===== src/rtl/operand_feeder.sv =====
// Operand feeder: queues (a,b) pairs in a small FIFO and sequences them one at
// a time through a level-handshake y = a^2 + b^(1/3) engine, holding each
// result (with its operands and engine latency) until the consumer takes it.

package operand_feeder_pkg;

  // One queued operand pair.
  typedef struct packed {
    logic [7:0] a;
    logic [7:0] b;
  } pair_t;

endpackage

module operand_feeder
  import operand_feeder_pkg::*;
#(parameter int unsigned DEPTH = 4) (
  input  logic                     clk,
  input  logic                     rst,
  input  logic                     in_valid,
  output logic                     in_ready,
  input  logic [7:0]               in_a,
  input  logic [7:0]               in_b,
  output logic                     cy_start,
  output logic [7:0]               cy_a,
  output logic [7:0]               cy_b,
  input  logic                     cy_ready,
  input  logic [7:0]               cy_y,
  output logic                     res_valid,
  output logic [7:0]               res_y,
  output logic [7:0]               res_a,
  output logic [7:0]               res_b,
  output logic [15:0]              res_cycles,
  input  logic                     res_ack,
  output logic [$clog2(DEPTH):0]   count
);

  localparam int unsigned PW      = $clog2(DEPTH);
  localparam int unsigned CW      = $clog2(DEPTH) + 1;
  localparam logic [15:0] CYC_MAX = 16'hFFFF;

  // Reject depths the pointer arithmetic cannot wrap correctly.
  if ((DEPTH < 2) || (DEPTH > 16) || ((DEPTH & (DEPTH - 1)) != 0)) begin : g_depth_check
    $error("operand_feeder: DEPTH must be a power of two in 2..16");
  end

  typedef enum logic [1:0] {
    IDLE  = 2'd0,
    ISSUE = 2'd1,
    DRAIN = 2'd2,
    HOLD  = 2'd3
  } state_t;

  // FIFO storage and bookkeeping
  pair_t          mem_q [DEPTH];
  logic [PW-1:0]  wptr_q;
  logic [PW-1:0]  wptr_d;
  logic [PW-1:0]  rptr_q;
  logic [PW-1:0]  rptr_d;
  logic [CW-1:0]  count_q;
  logic [CW-1:0]  count_d;
  pair_t          head_c;
  pair_t          wr_pair_c;
  logic           push_c;
  logic           pop_c;

  // Sequencer state and registered outputs
  state_t         state_q;
  logic           cy_start_q;
  logic [7:0]     cy_a_q;
  logic [7:0]     cy_b_q;
  logic [15:0]    cyc_q;
  logic [15:0]    cyc_inc_c;
  logic           res_valid_q;
  logic [7:0]     res_y_q;
  logic [7:0]     res_a_q;
  logic [7:0]     res_b_q;
  logic [15:0]    res_cycles_q;

  // Handshake decode; a pop only ever sees the registered occupancy, so an
  // entry being pushed this cycle cannot be popped in the same cycle.
  always_comb begin
    in_ready  = (count_q < CW'(DEPTH));
    push_c    = in_valid && in_ready;
    pop_c     = (state_q == IDLE) && (count_q != '0) && !res_valid_q;
    head_c    = mem_q[rptr_q];
    wr_pair_c = '{a: in_a, b: in_b};
  end

  // Next pointer and occupancy values; simultaneous push and pop cancel out.
  always_comb begin
    wptr_d  = wptr_q;
    rptr_d  = rptr_q;
    count_d = count_q;
    if (push_c) begin
      wptr_d = wptr_q + PW'(1);
    end
    if (pop_c) begin
      rptr_d = rptr_q + PW'(1);
    end
    unique case ({push_c, pop_c})
      2'b10:   count_d = count_q + CW'(1);
      2'b01:   count_d = count_q - CW'(1);
      default: count_d = count_q;
    endcase
  end

  // FIFO payload storage; contents are don't-care until written.
  always_ff @(posedge clk) begin
    if (push_c) begin
      mem_q[wptr_q] <= wr_pair_c;
    end
  end

  // FIFO pointers and occupancy; reset empties the queue.
  always_ff @(posedge clk or posedge rst) begin
    if (rst) begin
      wptr_q  <= '0;
      rptr_q  <= '0;
      count_q <= '0;
    end else begin
      wptr_q  <= wptr_d;
      rptr_q  <= rptr_d;
      count_q <= count_d;
    end
  end

  // Job latency counter increment, sticking at all-ones.
  always_comb begin
    cyc_inc_c = (cyc_q == CYC_MAX) ? cyc_q : (cyc_q + 16'd1);
  end

  // Job sequencer: issue head pair, wait for result, wait for engine idle,
  // then hold the result until acknowledged.
  always_ff @(posedge clk or posedge rst) begin
    if (rst) begin
      state_q      <= IDLE;
      cy_start_q   <= 1'b0;
      cy_a_q       <= '0;
      cy_b_q       <= '0;
      cyc_q        <= '0;
      res_valid_q  <= 1'b0;
      res_y_q      <= '0;
      res_a_q      <= '0;
      res_b_q      <= '0;
      res_cycles_q <= '0;
    end else begin
      unique case (state_q)
        IDLE: begin
          if (pop_c) begin
            cy_a_q     <= head_c.a;
            cy_b_q     <= head_c.b;
            cy_start_q <= 1'b1;
            cyc_q      <= '0;
            state_q    <= ISSUE;
          end
        end
        ISSUE: begin
          cyc_q <= cyc_inc_c;
          if (cy_ready) begin
            res_y_q      <= cy_y;
            res_a_q      <= cy_a_q;
            res_b_q      <= cy_b_q;
            res_cycles_q <= cyc_inc_c;
            cy_start_q   <= 1'b0;
            state_q      <= DRAIN;
          end
        end
        DRAIN: begin
          if (!cy_ready) begin
            res_valid_q <= 1'b1;
            state_q     <= HOLD;
          end
        end
        HOLD: begin
          if (res_ack) begin
            res_valid_q <= 1'b0;
            state_q     <= IDLE;
          end
        end
        default: begin
          state_q <= IDLE;
        end
      endcase
    end
  end

  // Output drive from registered state.
  always_comb begin
    cy_start   = cy_start_q;
    cy_a       = cy_a_q;
    cy_b       = cy_b_q;
    res_valid  = res_valid_q;
    res_y      = res_y_q;
    res_a      = res_a_q;
    res_b      = res_b_q;
    res_cycles = res_cycles_q;
    count      = count_q;
  end

endmodule


===== config.mk =====
export PLATFORM = asap7
export DESIGN_NAME = operand_feeder
export DESIGN_NICKNAME = d
export VERILOG_FILES = /design/src/rtl/operand_feeder.sv
export SDC_FILE = /design/constraint.sdc
export NUM_CORES = 1
export LEC_CHECK = 0
export ABC_AREA = 1
export BUFFER_PORTS_ARGS = -buffer_cell BUFx2_ASAP7_75t_R
export CORE_ASPECT_RATIO = 2
export CORE_UTILIZATION = 50
export CORNER = TC
export CTS_BUF_LIST = BUFx2_ASAP7_75t_R BUFx4_ASAP7_75t_R BUFx8_ASAP7_75t_R
export DETAILED_ROUTE_END_ITERATION = 8
export GPL_ROUTABILITY_DRIVEN = 1
export PLACE_DENSITY = 0.71
export SYNTH_ARGS = -nofsm -noshare
export SYNTH_HDL_FRONTEND = slang
export SYNTH_SLANG_ARGS = --single-unit

===== constraint.sdc =====
# times in ps, capacitances in fF
create_clock -name clk -period 285 [get_ports clk]
set_input_delay 42.75 -clock clk [delete_from_list [all_inputs] [get_ports clk]]
set_output_delay 42.75 -clock clk [all_outputs]
set_load 1 [all_outputs]

==> flow_summary_export.csv, run 1 <==
group,metric,value,unit
sta,fmax,3.74,GHz
route,drt_iter0_markers,91,
route,wl_per_cell,1.64,µm
setup_path,required,353,ps
setup_path,worstSetupPathType,"reg -> reg",
grt,grt_first_pass_wirelength,3130,µm
sta,worst_slew_pin_slew,217,ps
synthesis,synth_comb_area_leader,"simple AND/OR/NAND/NOR gates",
cts,numCtsBuffers,17,
synthesis,syn_area,105,µm²
power,irDropWorstVdd,0.00870,V
route,drc,0,
route,num_vias,6811,
route,vias_per_cell,5.88,
floorplanning,core_area,207,µm²
power,leakage,90.8,nW
place,place.gp.congestion,0.530,
sta,period_needed,267,ps
cts,cts_setup_buffers,0,
synthesis,synth_warnings,1,
cts,clock_latency,80,ps
setup_path,cp.arrival,335,ps
sta,finalCritPeriodShare,93.7,%
final_layout,final_cell_mix,"BUFx2 (124), NOR2x1 (117), INVx1 (109), NAND2x1 (89), AO21x1 (84)",
cts,clk_path_buf_depth,2,
sta,hold_viol_final,0,
synthesis,ys_ff_latch,147,
grt,grt_max_degree,84,
run,max_cap_violations,0,
final_layout,syn2layout_area_growth,20.0,%
sta,finalSetupViolCount,0,
floorplanning,dieHeight,22.5,µm
final_layout,finalNetCount,1025,
cts,cts_sinks,147,
setup_path,cp-startpoint,"count[2]$_DFFE_PP0P_",
sta,slew_headroom,32.1,%
setup_path,crit_path_end_kind,"register",
min_path,hold_class,"in -> async",
cts,tritoncts,"built",
route,ant_nets,0,
floorplanning,die_w,12.3,µm
setup_path,critical_path_peak_fanout,32,
sta,finalClockSkew,4.52,ps
final_layout,final_common_cell,"BUFx2",
sta,rsz0062_at_grt,"no",
cts,cts_root_buffer,"BUFx4",
route,routed_wl,1900,µm
cts,ctsHtreeMaxLevel,4,
grt,overflow,0,
floorplanning,row_count,75,
sta,fin_tns_setup,0,ps
setup_path,cp-start-kind,"register",
cts,clk_pin_slew_worst_paths,18,ps
grt,grt_use_total,8.93,%
synthesis,synthAdderAreaFrac,0,%
sta,slew_violations,0,
grt,grt_pass1_vias,6688,
synthesis,synth_cell_type_count,29,
final_layout,layout-drive-gt1-share,29.6,%
outcome,outcome,"completed",
place,port_buffers,90,
floorplanning,dieArea,276,µm²
final_layout,n_antenna_cell,0,
setup_path,timing.rr.start,"count[2]$_DFFE_PP0P_",
synthesis,synthXorXnorAreaFrac,0.916,%
synthesis,syn_avg_cell_area,0.135,µm²
floorplanning,initial_utilization,50.8,%
power,p_per_area,24300,nW/µm²
synthesis,synthSimpleGateAreaFrac,22.9,%
place,dpl.hpwl,1400,µm
floorplanning,io_pins,91,
sta,holdWs,2.50,ps
synthesis,synth-compound-area-share,20.8,%
route,drt_pass1_iterations,3,
synthesis,ys_seq_area_share,47.7,%
synthesis,syn-instance-count,781,
[worst max-delay path, cell delays in order (launching register included)]
cell         delay (ps)
DFFASRHQNx1          78
NAND2x2              40
NOR2x1               34
NAND2x1              23
BUFx6f               36
OA21x2               32
[cell type report]
cell class,count,area [µm²]
clock buffer,18,2.97
sequential,147,50.1
multi-input combinational,483,46.9
tie,83,3.63
timing repair buffer,151,11.9
clock inverter,14,1.15
fill,1204,80.6
tap,150,4.37
inverter,113,5.06
[final timing paths]
| kind | to | slack, ps | depth (start not counted) |
|---|---|---|---|
| worst max-delay path | mem_q[3][0]$_DFFE_PP_ | 18 | 5 |
| worst min-delay path | res_a[7]$_DFFE_PP0P_ | 3 | 4 |
| worst max register to register | mem_q[3][0]$_DFFE_PP_ | 18 | 5 |
| worst min register to register | cy_b[2]$_DFFE_PP0P_ | 56 | 1 |
| max in group asynchronous | res_y[1]$_DFFE_PP0P_ | 203 | 4 |
| min in group clk | mem_q[2][15]$_DFFE_PP_ | 6 | 3 |
[cells in the mapped netlist (all sizes together)]
| master | instances | share of area [%] |
|---|---|---|
| OA21 | 77 | 7.5 |
| NOR3 | 1 | 0.15 |
| AND3 | 9 | 0.75 |
| OAI21 | 27 | 3.0 |
| OA31 | 1 | 0.21 |
| NOR2 | 121 | 10 |
| NAND2 | 96 | 8.4 |
| XNOR2 | 1 | 0.15 |
| INV | 113 | 4.8 |
| OAI22 | 1 | 0.14 |
| BUF | 37 | 2.8 |
| AND2 | 17 | 1.5 |
| DFFHQN | 64 | 18 |
| AOI22 | 1 | 0.14 |
| AOI21 | 26 | 2.9 |
| OR3 | 10 | 0.83 |
| TIEHI | 1 | 0.042 |
| AO21 | 84 | 7.0 |
| NAND3 | 6 | 0.92 |
| XOR2 | 5 | 0.76 |
| DFFASRHQN | 83 | 30 |
[power breakdown]
group	switching, mW	internal, mW
Combinational	0.726	0.702
Clock	0.242	0.221
Sequential	0.163	1.01
Total	1.13	1.93
[cells by family after synthesis]
family                    Yosys count
DFF                               147
and+or+nand+nor                   260
xor gates and xnor gates            6
AOI/OAI and AO/OA                 217
buffers and inverters             150
other                               1
[routing by layer]
metal  GRT usage [%]  routed length [µm]
M2              17.2                 655
M3              20.3                1080
M4              2.91                 103
M5              2.65                  58
M6                 0                   0
M7                 0                   0
[state kept, by name, indices dropped and copies added, names as in the netlist, 2 cells and up]
signal and flops:
res_y 8, res_b 8, wptr_q 2, mem_q 64, res_a 8, count 3, rptr_q 2, state_q 2
cy_a 8, cyc_q 16, res_cycles 16, cy_b 8
[stage by stage]
step                worst slack [ps]  utilization, %  total power [mW]  instances  instance area [µm²]
floorplan                       25.0               -              2.35        863                  109
global placement                21.4            57.8              2.61       1094                  120
detailed placement              17.9            57.8              2.62       1094                  120
CTS                             14.1            60.8              3.08       1153                  126
global route                    5.80            61.0              3.19       1159                  126
finish                          17.9            61.0              3.06       1159                  126
[timing repair]
item / in CTS / in global routing
resized for setup: 0 / 1
hold endpoints to repair: 71 / 8
setup endpoints to repair: 0 / 1
hold buffers: 27 / 6
No activity file was read; power rests on OpenSTA's default activity.
==> inputs of run 2 (changes only) <==
- CORE_ASPECT_RATIO: 2 -> 0.75
==> flow_summary_export.csv, run 2 (synthesized netlist as in run 1, its figures left out) <==
group,metric,value,unit
final_layout,top_register,"mem_q",
floorplanning,dieArea,273,µm²
final_layout,final_cell_mix,"BUFx2 (120), NOR2x1 (117), INVx1 (110), NAND2x1 (89), AO21x1 (84)",
sta,rsz0062_at_grt,"no",
setup_path,critPathBufInv,1,
setup_path,crit_chain,"NOR2x2, NAND2x2, NOR2x2, NAND2x2, INVx6, AOI21x1, AOI21x1",
place,port_buffers,90,
setup_path,crit_slowest_cell,"DFFASRHQNx1",
final_layout,largest_reg_flops,64,
setup_path,ff2ff_path_depth,7,
final_layout,final_cells,1102,
final_layout,nFillCells,1127,
power,p_comb_share,47.1,%
route,drt_iter0_markers,178,
sta,finalCritPeriodShare,91.9,%
sta,period_needed,262,ps
min_path,hp-start,"in_b[4]",
power,irDropWorstVdd,0.0109,V
place,dp.cells,1041,
min_path,min_delay_path_depth,3,
min_path,hold_class,"in -> reg",
route,ant_nets,0,
sta,finalSetupViolCount,0,
floorplanning,row_count,46,
grt,overflow,0,
route,routed_wl,1920,µm
cts,cts_setup_buffers,0,
route,num_vias,7043,
final_layout,final_common_cell,"BUFx2",
sta,finalClockSkew,5.00,ps
final_layout,n_antenna_cell,0,
place,pre_cts_slack,30.3,ps
route,m2Wirelength,870,µm
route,vias_per_cell,6.39,
sta,fmax,3.82,GHz
cts,clock_latency,80,ps
sta,slew_violations,0,
cts,ctsHtreeMaxLevel,4,
floorplanning,die_w,18.7,µm
setup_path,worstSetupPathType,"reg -> reg",
floorplanning,dieHeight,14.6,µm
power,p_seq_share,38.0,%
final_layout,syn2layout_area_growth,18.6,%
final_layout,layout-drive-gt1-share,29.6,%
setup_path,critical_path_peak_fanout,8,
sta,worst_slew_pin_slew,105,ps
power,p_per_area,24800,nW/µm²
setup_path,cp.arrival,332,ps
power,clkPwrFrac,14.9,%
final_layout,final_util,60.1,%
setup_path,rrSetupSlack,23,ps
power,finalPower,3.09,mW
route,wl_per_cell,1.75,µm
setup_path,timing.rr.start,"cyc_q[1]$_DFFE_PP0P_",
grt,grt_first_pass_wirelength,3120,µm
cts,tritoncts,"built",
setup_path,worstReg2RegEnd,"res_cycles[10]$_DFFE_PP0P_",
sta,fin_tns_setup,0,ps
power,switchingPower,1.15,mW
route,dr_wl_m4,207,µm
setup_path,critPathMaxStageDelay,72,ps
power,leakage,91.2,nW
floorplanning,core_area,207,µm²
grt,grt_pass1_vias,6300,
outcome,outcome,"completed",
setup_path,required,355,ps
cts,numCtsBuffers,17,
setup_path,crit_path_end_kind,"register",
grt,grt_max_degree,53,
floorplanning,initial_utilization,50.7,%
route,dr_wl_m3,799,µm
cts,cts_sinks,147,
route,drt_pass1_iterations,4,
sta,hold_viol_final,0,
cts,clk_pin_slew_worst_paths,19,ps
run,max_cap_violations,0,
place,place.gp.congestion,0.567,
cts,clk_path_buf_depth,2,
power,swShare,37.1,%
sta,fin_ws,23.2,ps
grt,grt_use_total,8.96,%
cts,cts_root_buffer,"BUFx4",
min_path,whs_endpoint,"mem_q[0][4]$_DFFE_PP_",
floorplanning,io_pins,91,
power,power.internal,1.94,mW
setup_path,cpLargestDelayFamily,"simple AND/OR/NAND/NOR gates",
route,drc,0,
sta,slew_headroom,67.1,%
place,dpl.hpwl,1410,µm
setup_path,cp-start-kind,"register",
final_layout,finalNetCount,1026,
run 2: cell count changes in the layout (fill, tap and decap cells not counted):
cell    before  now
INVx5        2    3
INVx3        7    3
INVx2        5    6
INVx4        1    3
BUFx6f       6    8
BUFx4f       1    0
BUFx2      124  120
BUFx3       20   24
INVx1      109  110
INVx6        3    2
run 2: repair_timing:
action / 4_1_cts / 5_1_grt
gates resized for setup: 0 / 0
endpoints found under the hold margin: 75 / 1
hold buffers: 28 / 1
run 2: worst max-delay path by stage:
stage          cells after the start                  from                          to
5_1_grt                            7  cyc_q[1]$_DFFE_PP0P_  res_cycles[14]$_DFFE_PP0P_
6_report                           7  cyc_q[1]$_DFFE_PP0P_  res_cycles[10]$_DFFE_PP0P_
3_5_place_dp                       6  count[2]$_DFFE_PP0P_         cy_b[7]$_DFFE_PP0P_
4_1_cts                            6  count[2]$_DFFE_PP0P_         cy_a[5]$_DFFE_PP0P_
2_1_floorplan                      1                   rst        count[0]$_DFFE_PP0P_
3_3_place_gp                       7  count[0]$_DFFE_PP0P_        count[1]$_DFFE_PP0P_
run 2: stage by stage:
step                      area (µm²)  hold WS (ps)
after global routing             125          1.28
after floorplan                  109          53.6
final                            125          7.06
after detailed placement         118          57.6
after global placement           118          56.7
after CTS                        125          4.11
run 2: layout make-up:
cell class / count / area [µm²] / area share [%]
repair buffers: 152 / 12.1 / 9.75
clock buffers: 18 / 2.97 / 2.39
clock inverters: 14 / 1.12 / 0.901
tie cells: 83 / 3.63 / 2.91
inverters: 113 / 5.06 / 4.06
flip-flops and latches: 147 / 50.1 / 40.2
multi-input cells: 483 / 46.9 / 37.6
well taps: 92 / 2.68 / 2.15
run 2: power by group through the flow:
stage          sequential [mW]  combinational [mW]  clock, mW
2_1_floorplan             1.18                1.17          0
4_1_cts                   1.18                1.46      0.466
5_1_grt                   1.19                1.53      0.486
3_3_place_gp              1.19                1.44          0
6_report                  1.17                1.45      0.460
3_5_place_dp              1.19                1.45          0
run 2: worst min-delay path, delay by kind of cell:
family / cells / cell delay (ps)
buffers and inverters: 2 / 35
AO/OA/AOI/OAI: 1 / 23
run 2: layer usage:
metal  vias to the layer above  share of wire [%]  global-route usage [%]
M1                        2798                  -                       -
M2                        3815                 45                    23.8
M3                         373                 42                    15.3
M4                          57                 11                    2.92
M5                           0                2.4                    2.30
M6                           0                  0                       0
M7                           -                  0                       0
==> inputs of run 3 (changes only) <==
--- a/config.mk
+++ b/config.mk
@@ -16,2 +16,3 @@
 export PLACE_DENSITY = 0.71
+export SETUP_SLACK_MARGIN = 15.0
 export SYNTH_ARGS = -nofsm -noshare
==> constraint.sdc (replaced) <==
# times in ps, capacitances in fF
create_clock -name clk -period 285 [get_ports clk]
set_input_delay 57 -clock clk [delete_from_list [all_inputs] [get_ports clk]]
set_output_delay 57 -clock clk [all_outputs]
set_load 1 [all_outputs]
==> flow_summary_export.csv, run 3 (synthesized netlist as in run 1, its figures left out) <==
group,metric,value,unit
cts,clock_latency,80,ps
place,dpl.hpwl,1380,µm
power,leakage,90.1,nW
final_layout,final_common_cell,"NOR2x1",
sta,slew_violations,0,
sta,fin_ws,22.1,ps
sta,finalSetupViolCount,0,
floorplanning,io_pins,91,
route,dr_wl_m3,802,µm
setup_path,critical_path.most_common_cell,"NAND2x2",
route,drc,0,
grt,grt_max_degree,55,
setup_path,critPathMaxStageDelay,76,ps
route,wl_per_cell,1.75,µm
sta,holdWs,5.08,ps
sta,rsz0062_at_grt,"yes",
run,max_cap_violations,0,
cts,clk_pin_slew_worst_paths,19,ps
grt,grt_first_pass_wirelength,3090,µm
setup_path,worstSetupPathType,"reg -> reg",
route,drt_iter0_markers,105,
route,num_vias,7057,
sta,slew_headroom,63.3,%
cts,numCtsBuffers,17,
route,m2Wirelength,852,µm
floorplanning,row_count,46,
cts,tritoncts,"built",
setup_path,crit_path_end_kind,"register",
outcome,outcome,"completed",
setup_path,cp-start-kind,"register",
floorplanning,dieArea,273,µm²
cts,cts_sinks,147,
floorplanning,dieHeight,14.6,µm
setup_path,cp.arrival,319,ps
setup_path,required,341,ps
sta,period_needed,263,ps
grt,grt_use_total,8.86,%
sta,fmax,3.80,GHz
grt,overflow,0,
place,port_buffers,90,
cts,cts_root_buffer,"BUFx4",
sta,hold_viol_final,0,
sta,fin_tns_setup,0,ps
power,p_per_area,25000,nW/µm²
route,drt_pass1_iterations,3,
setup_path,critPathBufInv,1,
route,routed_wl,1910,µm
min_path,hold_class,"in -> reg",
final_layout,n_antenna_cell,0,
setup_path,crit_chain,"NOR2x1, NAND2x2, NOR2x2, NAND2x2, INVx6, AOI21x1, OAI21x1",
route,dr_wl_m4,212,µm
route,vias_per_cell,6.49,
final_layout,final_util,59.7,%
floorplanning,initial_utilization,50.7,%
place,place.gp.congestion,0.549,
final_layout,largest_reg_flops,64,
sta,finalClockSkew,7.03,ps
power,finalPower,3.10,mW
setup_path,cpLargestDelayFamily,"simple AND/OR/NAND/NOR gates",
route,ant_nets,0,
final_layout,layout-drive-gt1-share,28.7,%
final_layout,top_register,"mem_q",
final_layout,syn2layout_area_growth,17.8,%
final_layout,finalNetCount,1011,
place,pre_cts_slack,25.5,ps
sta,worst_slew_pin_slew,117,ps
cts,ctsHtreeMaxLevel,4,
grt,grt_pass1_vias,6316,
setup_path,crit_slowest_cell,"DFFASRHQNx1",
sta,finalCritPeriodShare,92.3,%
final_layout,final_cell_mix,"NOR2x1 (117), INVx1 (108), BUFx2 (99), NAND2x1 (89), AO21x1 (84)",
power,irDropWorstVdd,0.0107,V
floorplanning,core_area,207,µm²
setup_path,critical_path_peak_fanout,8,
floorplanning,die_w,18.7,µm
cts,clk_path_buf_depth,2,
==> run 3: cell count changes in the layout (fill, tap and decap cells not counted), sizes merged <==
cell	before	now
CKINVDC	0	1
INV	127	126
BUF	170	155
==> run 3: metrics by stage <==
stage / cells / cell area (µm²)
2_1_floorplan: 863 / 109
3_3_place_gp: 1041 / 118
3_5_place_dp: 1041 / 118
4_1_cts: 1075 / 123
5_1_grt: 1087 / 124
6_report: 1087 / 124
==> run 3: worst paths after layout <==
path,to,slack (ps),start,depth (start not counted)
max in group asynchronous,cy_a[7]$_DFFE_PP0P_,178,rst,5
hold reg to reg,cy_b[2]$_DFFE_PP0P_,59,cy_b[2]$_DFFE_PP0P_,1
hold / removal,mem_q[2][8]$_DFFE_PP_,5,in_a[0],2
setup / recovery,cyc_q[14]$_DFFE_PP0P_,22,cyc_q[3]$_DFFE_PP0P_,7
setup reg to reg,cyc_q[14]$_DFFE_PP0P_,22,cyc_q[3]$_DFFE_PP0P_,7
min in group asynchronous,res_y[3]$_DFFE_PP0P_,18,rst,4
==> run 3: worst register-to-register path: cells and delay by family, from the launching register on <==
kind / cells / stage delay (ps)
flip-flops: 1 / 76
AND/OR/NAND/NOR: 4 / 110
buffers and inverters: 1 / 22
AO/OA/AOI/OAI: 2 / 34
==> run 3: per-layer routing <==
layer / vias up / share of wire, % / track usage [%]
M7: - / 0 / 0
M4: 48 / 11 / 3.11
M1: 2768 / - / -
M2: 3878 / 45 / 24.0
M5: 0 / 2.0 / 1.95
M3: 363 / 42 / 14.8
M6: 0 / 0 / 0
==> run 3: cell type report <==
type	instances	area, µm²
Tap cell	92	2.68
Timing Repair Buffer	137	11.1
Clock buffer	18	2.97
Tie cell	83	3.63
Inverter	113	5.09
Fill cell	1112	83.5
Sequential cell	147	50.1
Clock inverter	14	1.31
Multi-Input combinational cell	483	46.9
==> run 3: repair_timing <==
item / CTS / global route
setup endpoints to repair: 0 / 12
hold endpoints to repair: 8 / 18
hold buffers: 2 / 7
gates resized for setup: 0 / 3
setup buffers: 0 / 5
==> run 3: where the power goes <==
group,internal [mW],switching [mW]
registers,1.01,0.166
logic,0.725,0.737
clock network,0.219,0.239
